`config.mk`:
```
export PLATFORM = asap7
export DESIGN_NAME = drum_mul_arbiter_flat
export DESIGN_NICKNAME = d
export VERILOG_FILES = /design/src/rtl/drum_mul_arbiter_pkg.sv /design/src/rtl/drum_mul_arbiter_if.sv /design/src/rtl/drum_mul_arbiter_rr_arbiter.sv /design/src/rtl/drum_mul_arbiter.sv /design/src/flat_wrapper.sv
export SDC_FILE = /design/constraint.sdc
export NUM_CORES = 1
export LEC_CHECK = 0
export ABC_AREA = 1
export BUFFER_PORTS_ARGS = -buffer_cell BUFx2_ASAP7_75t_R
export CAP_MARGIN = 40
export CORE_UTILIZATION = 57
export CORNER = TC
export DETAILED_ROUTE_END_ITERATION = 10
export GPL_ROUTABILITY_DRIVEN = 0
export MAX_ROUTING_LAYER = M5
export PLACE_DENSITY = 0.87
export SLEW_MARGIN = 5
export SYNTH_ARGS = -nofsm -noshare
export SYNTH_HDL_FRONTEND = slang
export SYNTH_SLANG_ARGS = --single-unit
```
`constraint.sdc`:
```
# times in ps, capacitances in fF
create_clock -name clk -period 740 [get_ports clk]
set_clock_uncertainty 10 [all_clocks]
set_input_delay 148 -clock clk [delete_from_list [all_inputs] [get_ports clk]]
set_output_delay 148 -clock clk [all_outputs]
set_load 2 [all_outputs]
```
`src/rtl/drum_mul_arbiter_pkg.sv`:
```
// Shared types and sizing helpers for the DRUM multiplier arbiter.
package drum_mul_arbiter_pkg;

    typedef enum logic [1:0] {
        IDLE = 2'd0,
        BUSY = 2'd1,
        DONE = 2'd2
    } drum_arb_state_t;

    localparam int DEF_N = 4;
    localparam int DEF_M = 4;

    function automatic int id_width(input int nreq);
        return (nreq < 2) ? 1 : $clog2(nreq);
    endfunction

endpackage

```
`src/rtl/drum_mul_arbiter_if.sv`:
```
// Requester, shared-multiplier and response signals of the DRUM arbiter.
interface drum_mul_arbiter_if #(
    parameter int N    = drum_mul_arbiter_pkg::DEF_N,
    parameter int M    = drum_mul_arbiter_pkg::DEF_M,
    parameter int NREQ = 4
);
    localparam int ID_W = drum_mul_arbiter_pkg::id_width(NREQ);

    logic [NREQ-1:0]   req_valid;
    logic [NREQ-1:0]   req_ready;
    logic [NREQ*N-1:0] req_a;
    logic [NREQ*M-1:0] req_b;
    logic [N-1:0]      mul_a;
    logic [M-1:0]      mul_b;
    logic [N+M-1:0]    mul_r;
    logic              resp_valid;
    logic              resp_ready;
    logic [N+M-1:0]    resp_r;
    logic [ID_W-1:0]   resp_id;
    logic              busy;

    modport master (
        output req_valid, req_a, req_b, mul_r, resp_ready,
        input  req_ready, mul_a, mul_b, resp_valid, resp_r, resp_id, busy
    );

    modport slave (
        input  req_valid, req_a, req_b, mul_r, resp_ready,
        output req_ready, mul_a, mul_b, resp_valid, resp_r, resp_id, busy
    );

endinterface

```
`src/rtl/drum_mul_arbiter_rr_arbiter.sv`:
```
// Combinational round-robin picker: first set request at or after ptr, wrapping.
module rr_arbiter
    import drum_mul_arbiter_pkg::*;
#(
    parameter int NREQ = 4,
    parameter int ID_W = id_width(NREQ)
) (
    input  logic [NREQ-1:0] req,
    input  logic [ID_W-1:0] ptr,
    output logic [NREQ-1:0] gnt_onehot,
    output logic [ID_W-1:0] gnt_idx,
    output logic            gnt_any
);

    always_comb begin
        int unsigned j;
        j          = 0;
        gnt_onehot = '0;
        gnt_idx    = '0;
        gnt_any    = 1'b0;
        for (int k = 0; k < NREQ; k++) begin
            j = int'(ptr) + k;
            // explicit wrap keeps non-power-of-two NREQ correct
            if (j >= NREQ) j = j - NREQ;
            if (!gnt_any && req[j]) begin
                gnt_any       = 1'b1;
                gnt_idx       = ID_W'(j);
                gnt_onehot[j] = 1'b1;
            end
        end
    end

endmodule

```
`src/rtl/drum_mul_arbiter.sv`:
```
// Time-shares one external DRUM multiplier among NREQ requesters, round-robin,
// returning each tagged product through a single valid/ready response port.
//
//   state | meaning
//   IDLE  | waiting for a request; grant combinationally, latch operands
//   BUSY  | operands held on the multiplier for MUL_LAT cycles
//   DONE  | response valid, held until the consumer takes it
module drum_mul_arbiter
    import drum_mul_arbiter_pkg::*;
#(
    parameter int N       = DEF_N,
    parameter int M       = DEF_M,
    parameter int NREQ    = 4,
    parameter int MUL_LAT = 1
) (
    input logic              clk,
    input logic              rst,
    drum_mul_arbiter_if.slave bus
);

    localparam int ID_W  = id_width(NREQ);
    localparam int CNT_W = (MUL_LAT > 1) ? $clog2(MUL_LAT) : 1;

    drum_arb_state_t state;
    logic [ID_W-1:0]  rr_ptr;
    logic [ID_W-1:0]  tag;
    logic [CNT_W-1:0] cnt;
    logic [N-1:0]     mul_a;
    logic [M-1:0]     mul_b;
    logic [N+M-1:0]   resp_r;
    logic [ID_W-1:0]  resp_id;
    logic             resp_valid;

    logic [NREQ-1:0]  gnt_onehot;
    logic [ID_W-1:0]  gnt_idx;
    logic             gnt_any;

    rr_arbiter #(
        .NREQ (NREQ),
        .ID_W (ID_W)
    ) u_rr (
        .req        (bus.req_valid),
        .ptr        (rr_ptr),
        .gnt_onehot (gnt_onehot),
        .gnt_idx    (gnt_idx),
        .gnt_any    (gnt_any)
    );

    assign bus.req_ready  = (!rst && state == IDLE) ? gnt_onehot : '0;
    assign bus.mul_a      = mul_a;
    assign bus.mul_b      = mul_b;
    assign bus.resp_valid = resp_valid;
    assign bus.resp_r     = resp_r;
    assign bus.resp_id    = resp_id;
    assign bus.busy       = (state != IDLE);

    always_ff @(posedge clk) begin
        if (rst) begin
            state      <= IDLE;
            rr_ptr     <= '0;
            tag        <= '0;
            cnt        <= '0;
            mul_a      <= '0;
            mul_b      <= '0;
            resp_r     <= '0;
            resp_id    <= '0;
            resp_valid <= 1'b0;
        end else begin
            case (state)
                IDLE: begin
                    if (gnt_any) begin
                        mul_a  <= bus.req_a[int'(gnt_idx)*N +: N];
                        mul_b  <= bus.req_b[int'(gnt_idx)*M +: M];
                        tag    <= gnt_idx;
                        rr_ptr <= (int'(gnt_idx) == NREQ-1) ? '0 : gnt_idx + ID_W'(1);
                        cnt    <= CNT_W'(MUL_LAT-1);
                        state  <= BUSY;
                    end
                end
                BUSY: begin
                    if (cnt != '0) begin
                        cnt <= cnt - CNT_W'(1);
                    end else begin
                        resp_r     <= bus.mul_r;
                        resp_id    <= tag;
                        resp_valid <= 1'b1;
                        state      <= DONE;
                    end
                end
                DONE: begin
                    // no new grant on the handshake edge; IDLE re-arbitrates next cycle
                    if (bus.resp_ready) begin
                        resp_valid <= 1'b0;
                        state      <= IDLE;
                    end
                end
                default: state <= IDLE;
            endcase
        end
    end

endmodule
```
`src/flat_wrapper.sv`:
```
// flat-port wrapper written by rule: the top's interface ports become plain ports
module drum_mul_arbiter_flat import drum_mul_arbiter_pkg::*;
#(
    parameter int N       = DEF_N,
    parameter int M       = DEF_M,
    parameter int NREQ    = 4,
    parameter int MUL_LAT = 1
)
  (clk, rst, bus_req_valid, bus_req_a, bus_req_b, bus_mul_r, bus_resp_ready, bus_req_ready, bus_mul_a, bus_mul_b, bus_resp_valid, bus_resp_r, bus_resp_id, bus_busy);
  drum_mul_arbiter_if #(.N(N), .M(M), .NREQ(NREQ)) bus_i ();
  input logic clk;
  input logic rst;
  input wire logic [$bits(bus_i.req_valid)-1:0] bus_req_valid;
  input wire logic [$bits(bus_i.req_a)-1:0] bus_req_a;
  input wire logic [$bits(bus_i.req_b)-1:0] bus_req_b;
  input wire logic [$bits(bus_i.mul_r)-1:0] bus_mul_r;
  input wire logic [$bits(bus_i.resp_ready)-1:0] bus_resp_ready;
  output wire logic [$bits(bus_i.req_ready)-1:0] bus_req_ready;
  output wire logic [$bits(bus_i.mul_a)-1:0] bus_mul_a;
  output wire logic [$bits(bus_i.mul_b)-1:0] bus_mul_b;
  output wire logic [$bits(bus_i.resp_valid)-1:0] bus_resp_valid;
  output wire logic [$bits(bus_i.resp_r)-1:0] bus_resp_r;
  output wire logic [$bits(bus_i.resp_id)-1:0] bus_resp_id;
  output wire logic [$bits(bus_i.busy)-1:0] bus_busy;
  assign bus_i.req_valid = bus_req_valid;
  assign bus_i.req_a = bus_req_a;
  assign bus_i.req_b = bus_req_b;
  assign bus_i.mul_r = bus_mul_r;
  assign bus_i.resp_ready = bus_resp_ready;
  assign bus_req_ready = bus_i.req_ready;
  assign bus_mul_a = bus_i.mul_a;
  assign bus_mul_b = bus_i.mul_b;
  assign bus_resp_valid = bus_i.resp_valid;
  assign bus_resp_r = bus_i.resp_r;
  assign bus_resp_id = bus_i.resp_id;
  assign bus_busy = bus_i.busy;
  drum_mul_arbiter #(.N(N), .M(M), .NREQ(NREQ), .MUL_LAT(MUL_LAT)) u_core (.clk(clk), .rst(rst), .bus(bus_i));
endmodule
```
==> results of run 1 <==
==> layer usage <==
metal / up-vias / wire length (um) / share of wire [%] / track usage [%]
M1: 988 / - / - / -
M2: 1198 / 217 / 36 / 17.05
M3: 114 / 289 / 48 / 18.47
M4: 51 / 40 / 6.6 / 1.677
M5: 0 / 56 / 9.3 / 4.771
M6: 0 / 0 / 0 / -
M7: - / 0 / 0 / -
==> Yosys cell counts, types with 3 or more instances <==
master     n
AND2x2     3
AND2x4     5
AND3x1    12
AO21x1     7
AOI21x1   28
BUFx2      4
DFFHQNx1  25
INVx1     38
NAND2x1   23
NAND2x2    5
NAND3x1    5
NOR2x1    34
NOR2x2    11
OA21x2    22
OAI21x1   19
==> power by group through the flow <==
stage	clock network (mW)	logic [mW]	registers [mW]
detailed placement	0	0.268	0.0766
global placement	0	0.265	0.0764
floorplan	0	0.252	0.0713
CTS	0.0177	0.268	0.0746
finish	0.0173	0.267	0.0745
global route	0.0187	0.280	0.0754
==> registers in the layout (all words and copies together) (netlist names) <==
name,flops
u_core.bus.resp_r,8
u_core.bus.mul_b,4
u_core.bus.resp_id,2
u_core.state,2
u_core.tag,2
u_core.bus.mul_a,4
u_core.bus.resp_valid,1
u_core.rr_ptr,2
==> worst max-delay path, delay by kind of cell, from the launching register on <==
family	cells	cell delay [ps]
AO/OA/AOI/OAI	1	24
buffers and inverters	3	97
AND/OR/NAND/NOR	6	170
flip-flops	1	118
==> cells by family after synthesis <==
kind of cell              count (synthesis)  share of synthesized area [%]
AOI/OAI and AO/OA                        84                          30.49
and+or+nand+nor                         102                          34.29
buffers and inverters                    53                          10.74
DFF                                      25                          23.45
xor gates and xnor gates                  2                          1.032
==> cells in the final DEF, fill, tap and decap left out, types with 11 or more instances in the layout <==
cell type and instances:
NOR2x2 11, OA21x2 22, BUFx2 74, AND3x1 12, NOR2x1 34, OAI21x1 19
INVx1 38, AOI21x1 28, DFFHQNx1 25, NAND2x1 23
==> worst max path at each step <==
| stage | endpoint |
|---|---|
| after floorplan | bus_req_ready[2] |
| after global placement | bus_req_ready[2] |
| after detailed placement | bus_req_ready[2] |
| after CTS | bus_req_ready[2] |
| after global routing | bus_req_ready[2] |
| final | bus_req_ready[2] |
==> per-stage QoR <==
step                      total power, mW  hold slack [ps]  setup slack (ps)  util, %
after detailed placement           0.3443            43.88             182.3    68.25
after CTS                          0.3604            42.09             118.9    68.79
final                              0.3588            41.63             118.8    68.79
after global routing               0.3737            44.49             98.07    68.79
after global placement             0.3413            43.20             189.8    68.25
after floorplan                    0.3231            41.39             250.0        -
==> layout make-up <==
cell class | instances | area [um2] | area share, %
multi-input combinational | 188 | 20.46 | 55.54
sequential | 25 | 7.290 | 19.79
timing repair buffer | 71 | 5.190 | 14.09
inverter | 43 | 2.027 | 5.503
tap | 54 | 1.575 | 4.276
clock buffer | 4 | 0.2916 | 0.7918
==> reports/metrics.cfg, run 1 <==
[floorplan]
rows=27
die_w_um=9.384
core-area_um2=53.54
fp.dieH_um=9.384
die_area_um2=88.06
pin_count=71
initial_core_util_pct=58.06

[yosys]
ys_ff_latch=25
yosysWarnings=1
syn_area_um2=31.09
synth_nets=313
synth_ff_type=DFFHQNx1
avgSynthCellArea_um2=0.1169
syn_inst=266
async_reset_ff_share_pct=0
netlist.area_leader.share_pct=23.45
synth_top_cell_by_area=DFFHQNx1
seq_area_frac_synth_pct=23.45
ys_types=31
yosys-top-cells-area=DFFHQNx1 (23%), AOI21x1 (11%), NOR2x1 (9.6%)

[worst_hold_path]
hold_start=u_core.bus.resp_id[1]
holdPathStages=1
min_path_type=register to register
holdPathEnd=u_core.bus.resp_id[1]

[grt]
grt_use_total_pct=11.26
grt_max_degree=17
grt_overflow=0
grt_first_pass_wirelength_um=1006
grt_pass1_vias=2407

[finish]
final_cells=385
drive_gt1_share_pct=39.27
diodes=0
fillers=319
postLayoutCellArea_um2=36.83
fin_nets=379
syn_to_final_growth_pct=18.48

[setup_path]
cp_slowest_stage_delay_ps=118
cp-end-kind=output port
cp_max_fo=13
r2r_end=u_core.bus.mul_b[2]
path_class=register to output port
startpoint_type=register
reg2reg_depth=12
rrSetupSlack_ps=204
crit_path_cell_trace=INVx3, NOR2x1, NOR2x1, NAND2x1, NAND2x1, INVx2, NOR2x2, AND3x1, OA21x2, BUFx2
crit_path_start=u_core.rr_ptr[0]
slowest_stage=DFFHQNx1
reg2reg_from=u_core.rr_ptr[0]
arrival_ps=463
cp.required_ps=582

[clocking]
cts_buffers=3
cts_setup_buffers=0
clock_sinks=25
clock_latency_ps=50
cts-root-buf=BUFx2
cts_tree=built
clockBufferDepth=2
clkTransAtPathRegs_ps=42
holdBufCountCts=0
cts_max_level=1
post_cts_resized=0

[timing]
period_share_pct=83.94
tightestPinTransition_ps=199.5
rsz0062_at_grt=false
hold_violations=0
max_freq_ghz=1.610
setup_viol=0
fin_crit_ps=621.2
slew_headroom_pct=37.65
setup_tns_ps=0
slew_violations=0

[power]
ir_drop_mv=2.702
p_switching_uw=192.8
leakage_nw=29.09
p_per_area_nw_per_um2=9742
p_sw_share_pct=53.73
internal_power_uw=166.0
power_frac_comb_pct=74.4
pwr-share-seq_pct=20.8
clkPwrFrac_pct=4.8

[routing]
drc=0
wire_per_inst_um=1.566
antenna_left=0
wl_um=603
vias=2351
dr.first_iter.drc_count=14
drt_first_pass_iters=3
via_per_inst=6.106

[placed_design]
placed_cell_area_um2=36.54
dpl.hpwl_um=511.5
dp_cells=381
port-buffer-count=70

[job]
cap_violations=0

[outcome]
outcome=completed

No activity file was read; power rests on OpenSTA's default activity.
==> run 2, diff against run 1 <==
ABC_AREA = 0   (was 1)
CORE_UTILIZATION = 47   (was 57)
PLACE_DENSITY = 0.78   (was 0.87)
clock period = 515 ps   (was 740 ps; I/O delays follow)
==> run 2 against run 1 <==
  * Area after synthesis fell by 8.7%
  * Flip-flop and latch count stayed put
  * Register-to-register slack worse by 5 ps
  * Setup slack worse by 22 ps
  * Critical endpoint is now bus_req_ready[3]
  * Critical path type unchanged
  * Sequential power rose by 2%
  * Non-clock buffer count rose by 1
  * Hold slack improved by 7.5 ps
  * Clock power grew to 2.5 times the previous value
==> reports/metrics.cfg, run 2 <==
[finish]
diodes=0
largest_reg_flops=8
final_cells=348
drive_gt1_share_pct=47.95
reg.largest.list=u_core.bus.resp_r: 8 flops, u_core.bus.mul_a: 4 flops, u_core.bus.mul_b: 4 flops
syn_to_final_growth_pct=20.30
final_common_cell=BUFx2
final_cell_mix=BUFx2 (73), INVx1 (35), AO21x1 (33)
top_register=u_core.bus.resp_r
fin_nets=340
fillers=334
multi_input_area_um2=17.69
seq_area_um2=7.290

[clocking]
cts-root-buf=BUFx2
cts_buffers=3
clockBufferDepth=2
cts_setup_buffers=0
clock_sinks=25
holdBufCountCts=0
clock_latency_ps=51
post_cts_resized=0
cts_max_level=1
cts_tree=built
clkTransAtPathRegs_ps=43

[floorplan]
pin_count=71
rows=28
die_w_um=9.769
fp.dieH_um=9.769
initial_core_util_pct=48.60
die_area_um2=95.43
core-area_um2=58.38

[timing]
setup_tns_ps=0
fin_crit_ps=418.2
hold_violations=0
tightestPinTransition_ps=114.3
max_freq_ghz=2.391
slew_violations=0
period_share_pct=81.20
rsz0062_at_grt=false
setup_viol=0
slew_headroom_pct=64.29

[yosys]
synth_compound_area_share_pct=45.73
avgSynthCellArea_um2=0.1202
synth_nets=283
ys_types=32
synth_top_cell_by_area=DFFHQNx1
ys_ff_latch=25
syn_inst=236
yosys-top-cells-area=DFFHQNx1 (26%), OA211x2 (11%), AO21x1 (10%)
async_reset_ff_share_pct=0
netlist.area_leader.share_pct=25.69
yosysMostFrequentCell=INVx1
synth_xor_area_share_pct=0
synth_ff_type=DFFHQNx1
synthSimpleGateAreaFrac_pct=16.60
yosysWarnings=1
synth_comb_area_leader=compound AO/OA/AOI/OAI gates
seq_area_frac_synth_pct=25.69
syn_area_um2=28.37
synth_commonest_cells=INVx1 (35), AO21x1 (33), OA211x2 (26), DFFHQNx1 (25)
synth-adder-area-share_pct=0

[grt]
grt_first_pass_wirelength_um=1015
m3_usage_pct=16.31
grt_use_total_pct=10.32
grt_pass1_vias=2368
m4_usage_pct=1.718
grt_overflow=0
grt_busiest_layer=M2
grt_max_degree=20
m2_usage_pct=17.49

[routing]
antenna_left=0
wl_um=618
wire_per_inst_um=1.776
drt_first_pass_iters=4
via_per_inst=6.894
dr.first_iter.drc_count=67
detailroute.wirelength.m4_um=54
drc=0
wl_m3_um=295
vias=2399
m2_length_um=236

[setup_path]
cp.required_ps=402
startpoint_type=register
cp-end-kind=output port
arrival_ps=305
path_class=register to output port
reg2reg_from=u_core.state[1]
r2r_end=u_core.bus.mul_a[1]
reg2reg_depth=5
cp_max_fo=14
rrSetupSlack_ps=198

[placed_design]
dp_cells=344
port-buffer-count=70
dpl.hpwl_um=496.9

[worst_hold_path]
min_path_type=register to register
hold_start=u_core.bus.resp_valid
holdPathEnd=u_core.bus.resp_valid
holdPathStages=1

[power]
ir_drop_mv=1.462
leakage_nw=27.66
p_per_area_nw_per_um2=6179

[outcome]
outcome=completed

[job]
cap_violations=0

-- run 2: cell families (layout without fill, tap and decap cells) --
| kind of cell | after synthesis | in the layout |
|---|---|---|
| simple gates | 49 | 49 |
| compound gates | 106 | 106 |
| flops | 25 | 25 |
| buf+inv | 56 | 112 |
-- run 2: where the power goes --
part / total, mW / internal [mW] / switching (mW)
sequential: 0.0761 / 0.0694 / 0.00668
clock: 0.0435 / 0.0252 / 0.0183
combinational: 0.0913 / 0.0454 / 0.0459
-- run 2: layer usage --
| layer | part of all wire [%] | vias up |
|---|---|---|
| M3 | 48 | 162 |
| M1 | - | 971 |
| M2 | 38 | 1228 |
| M4 | 8.7 | 38 |
| M5 | 5.3 | 0 |
| M6 | 0 | 0 |
| M7 | 0 | - |
-- run 2: worst max-delay path, cell delays in order (launching register included) --
cell	delay (ps)
DFFHQNx1	101
AND2x2	61
AND2x2	35
AND4x1	30
BUFx2	22
-- run 2: worst max path at each step --
stage                     cells after the start  slack (ps)                  end        startpoint
after global placement                        6         142     bus_req_ready[0]  bus_req_valid[1]
after floorplan                               5         165     bus_req_ready[3]               rst
after detailed placement                      6         141  u_core.bus.mul_b[2]  bus_req_valid[0]
final                                         4          97     bus_req_ready[3]   u_core.state[1]
after CTS                                     4          98     bus_req_ready[3]   u_core.state[1]
after global routing                          4          87     bus_req_ready[3]   u_core.state[1]
-- run 2: area by class of cell --
type	instances	area share [%]
Sequential cell	25	21.36
Clock buffer	4	1.922
Inverter	36	4.656
Tap cell	56	4.784
Multi-Input combinational cell	155	51.82
Timing Repair Buffer	72	15.46
-- run 2: metrics by stage --
stage	setup slack, ps	cell area, um2	utilization (%)	hold slack [ps]	power [mW]
final	96.82	34.13	58.47	49.08	0.2109
after detailed placement	140.8	33.48	57.34	49.78	0.1700
after global placement	141.6	33.48	57.34	48.82	0.1695
after floorplan	164.5	28.37	-	46.50	0.1535
after global routing	87.04	34.13	58.47	52.09	0.2176
after CTS	97.89	34.13	58.47	48.97	0.2113
==> run 3, diff against run 2 <==
ABC_AREA = 1   (was 0)
CORE_UTILIZATION = 53   (was 47)
PLACE_DENSITY = 0.82   (was 0.78)
clock period = 410 ps   (was 515 ps; I/O delays follow)
==> run 3 against run 2 <==
  * The run now ends with setup timing unresolved
  * Via count grew 10%
  * First-iteration DRC count down 61%
  * Hold slack got worse by 12 ps
  * Cell count grew 24%
  * Global-route usage grew 1.6 points
  * Non-clock buffer count rose by 44
  * Critical path depth rose by 7
  * Largest cell class unchanged
==> reports/metrics.cfg, run 3 (synthesized netlist as in run 1, its figures left out) <==
[outcome]
outcome=finished, violations left
violations=setup timing

[timing]
worst_slack_ps=-38.72
setup_viol=4
rsz0062_at_grt=true
slew_violations=0
hold_violations=0
slew_headroom_pct=74.98
period_share_pct=109.4
tightestPinTransition_ps=80.08
fin_crit_ps=448.7
hold_ws_ps=37.08
max_freq_ghz=2.229

[power]
finalPower_uw=799.3
leakage_nw=36.69
p_per_area_nw_per_um2=19050
ir_drop_mv=4.721

[finish]
reg.largest.list=u_core.bus.resp_r: 8 flops, u_core.bus.mul_a: 4 flops, u_core.bus.mul_b: 4 flops
top_register=u_core.bus.resp_r
syn_to_final_growth_pct=34.99
fin_nets=424
drive_gt1_share_pct=48.94
final_cell_mix=BUFx2 (70), BUFx3 (40), INVx1 (37)
diodes=0
final_common_cell=BUFx2
fillers=306
largest_reg_flops=8

[worst_hold_path]
min_path_type=input port to register

[clocking]
cts_max_level=1
cts_tree=built
clock_latency_ps=50
holdBufCountCts=0
cts-root-buf=BUFx2
clkTransAtPathRegs_ps=43
clockBufferDepth=2
clock_sinks=25
cts_buffers=3

[placed_design]
dpl.hpwl_um=526.4
dp_slack_ps=5.149
port-buffer-count=70

[routing]
wire_per_inst_um=1.613
wl_um=697
drt_first_pass_iters=3
vias=2638
antenna_left=0
drc=0
via_per_inst=6.106
dr.first_iter.drc_count=26

[setup_path]
path_buf_inv=3
slowest_stage=DFFHQNx2
cp_slowest_stage_delay_ps=84
crit_family=simple AND/OR/NAND/NOR gates
cp.required_ps=318
crit_top_cell=NOR2x2
startpoint_type=register
cp-end-kind=output port
cp_max_fo=4
crit_path_cell_trace=INVx3, BUFx6f, NOR2x2, NOR2x2, NOR2x2, NAND2x2, NOR2x2, AND2x2, OR3x1, OA21x2, BUFx6f
path_class=register to output port
arrival_ps=357

[job]
cap_violations=0

[floorplan]
core-area_um2=57.56
rows=28
die_w_um=9.658
pin_count=71
die_area_um2=93.28
fp.dieH_um=9.658
initial_core_util_pct=54.00

[grt]
grt_pass1_vias=2581
grt_first_pass_wirelength_um=1081
grt_use_total_pct=11.88
grt_overflow=0
m4_usage_pct=1.905
m2_usage_pct=18.96
grt_max_degree=16
grt_busiest_layer=M3
m3_usage_pct=19.69

==> run 3: cell count changes in the layout (fill, tap and decap cells not counted), sizes merged, moves of 16 or more <==
cell,delta
NAND2,+21
AOI21,+22
OAI21,+16
BUF,+44
OA211,-24
AO21,-26
NOR2,+40
==> run 3: worst paths after layout <==
path	end	depth (start not counted)	startpoint	slack (ps)
setup / recovery	bus_req_ready[0]	11	u_core.rr_ptr[0]	-39
hold / removal	u_core.bus.resp_r[7]	2	bus_mul_r[7]	37
hold reg to reg	u_core.bus.resp_id[1]	1	u_core.bus.resp_id[1]	41
setup reg to reg	u_core.bus.mul_a[0]	12	u_core.rr_ptr[0]	8
==> run 3: cell type report <==
type | count | area (um2) | share of cell area (%)
repair buffers | 116 | 9.696 | 23.11
clock buffers | 4 | 0.4228 | 1.008
multi-input cells | 188 | 20.86 | 49.72
inverters | 43 | 2.041 | 4.864
well taps | 56 | 1.633 | 3.892
flip-flops and latches | 25 | 7.305 | 17.41
==> run 3: timing repair <==
action                                  4_1_cts  5_1_grt
endpoints found under the setup margin        4        8
cloned                                        0        2
pin swaps                                    22       14
setup buffers                                21        7
hold endpoints to repair                      0        0
resized for setup                            17        7
==> run 3: per-stage QoR <==
| step | TNS [ps] | std cells | util [%] | area [um2] |
|---|---|---|---|---|
| 5_1_grt | -177.7 | 432 | 72.90 | 41.96 |
| 3_5_place_dp | 0 | 398 | 66.16 | 38.08 |
| 4_1_cts | -130.8 | 423 | 71.15 | 40.96 |
| 2_1_floorplan | 0 | 266 | - | 31.08 |
| 6_report | -129.7 | 432 | 72.90 | 41.96 |
| 3_3_place_gp | 0 | 398 | 66.16 | 38.08 |
==> run 3: routing by layer <==
| metal | vias to the layer above | wire [um] | share of wire (%) |
|---|---|---|---|
| M7 | - | 0 | 0 |
| M2 | 1357 | 246 | 35 |
| M5 | 0 | 51 | 7.3 |
| M1 | 1078 | - | - |
| M3 | 155 | 344 | 49 |
| M6 | 0 | 0 | 0 |
| M4 | 48 | 55 | 7.9 |
==> run 3: report_power, final <==
group	internal (mW)	switching [mW]	total (mW)
sequential	0.114	0.0154	0.129
combinational	0.275	0.356	0.631
clock	0.0178	0.0215	0.0393
total	0.407	0.393	0.799
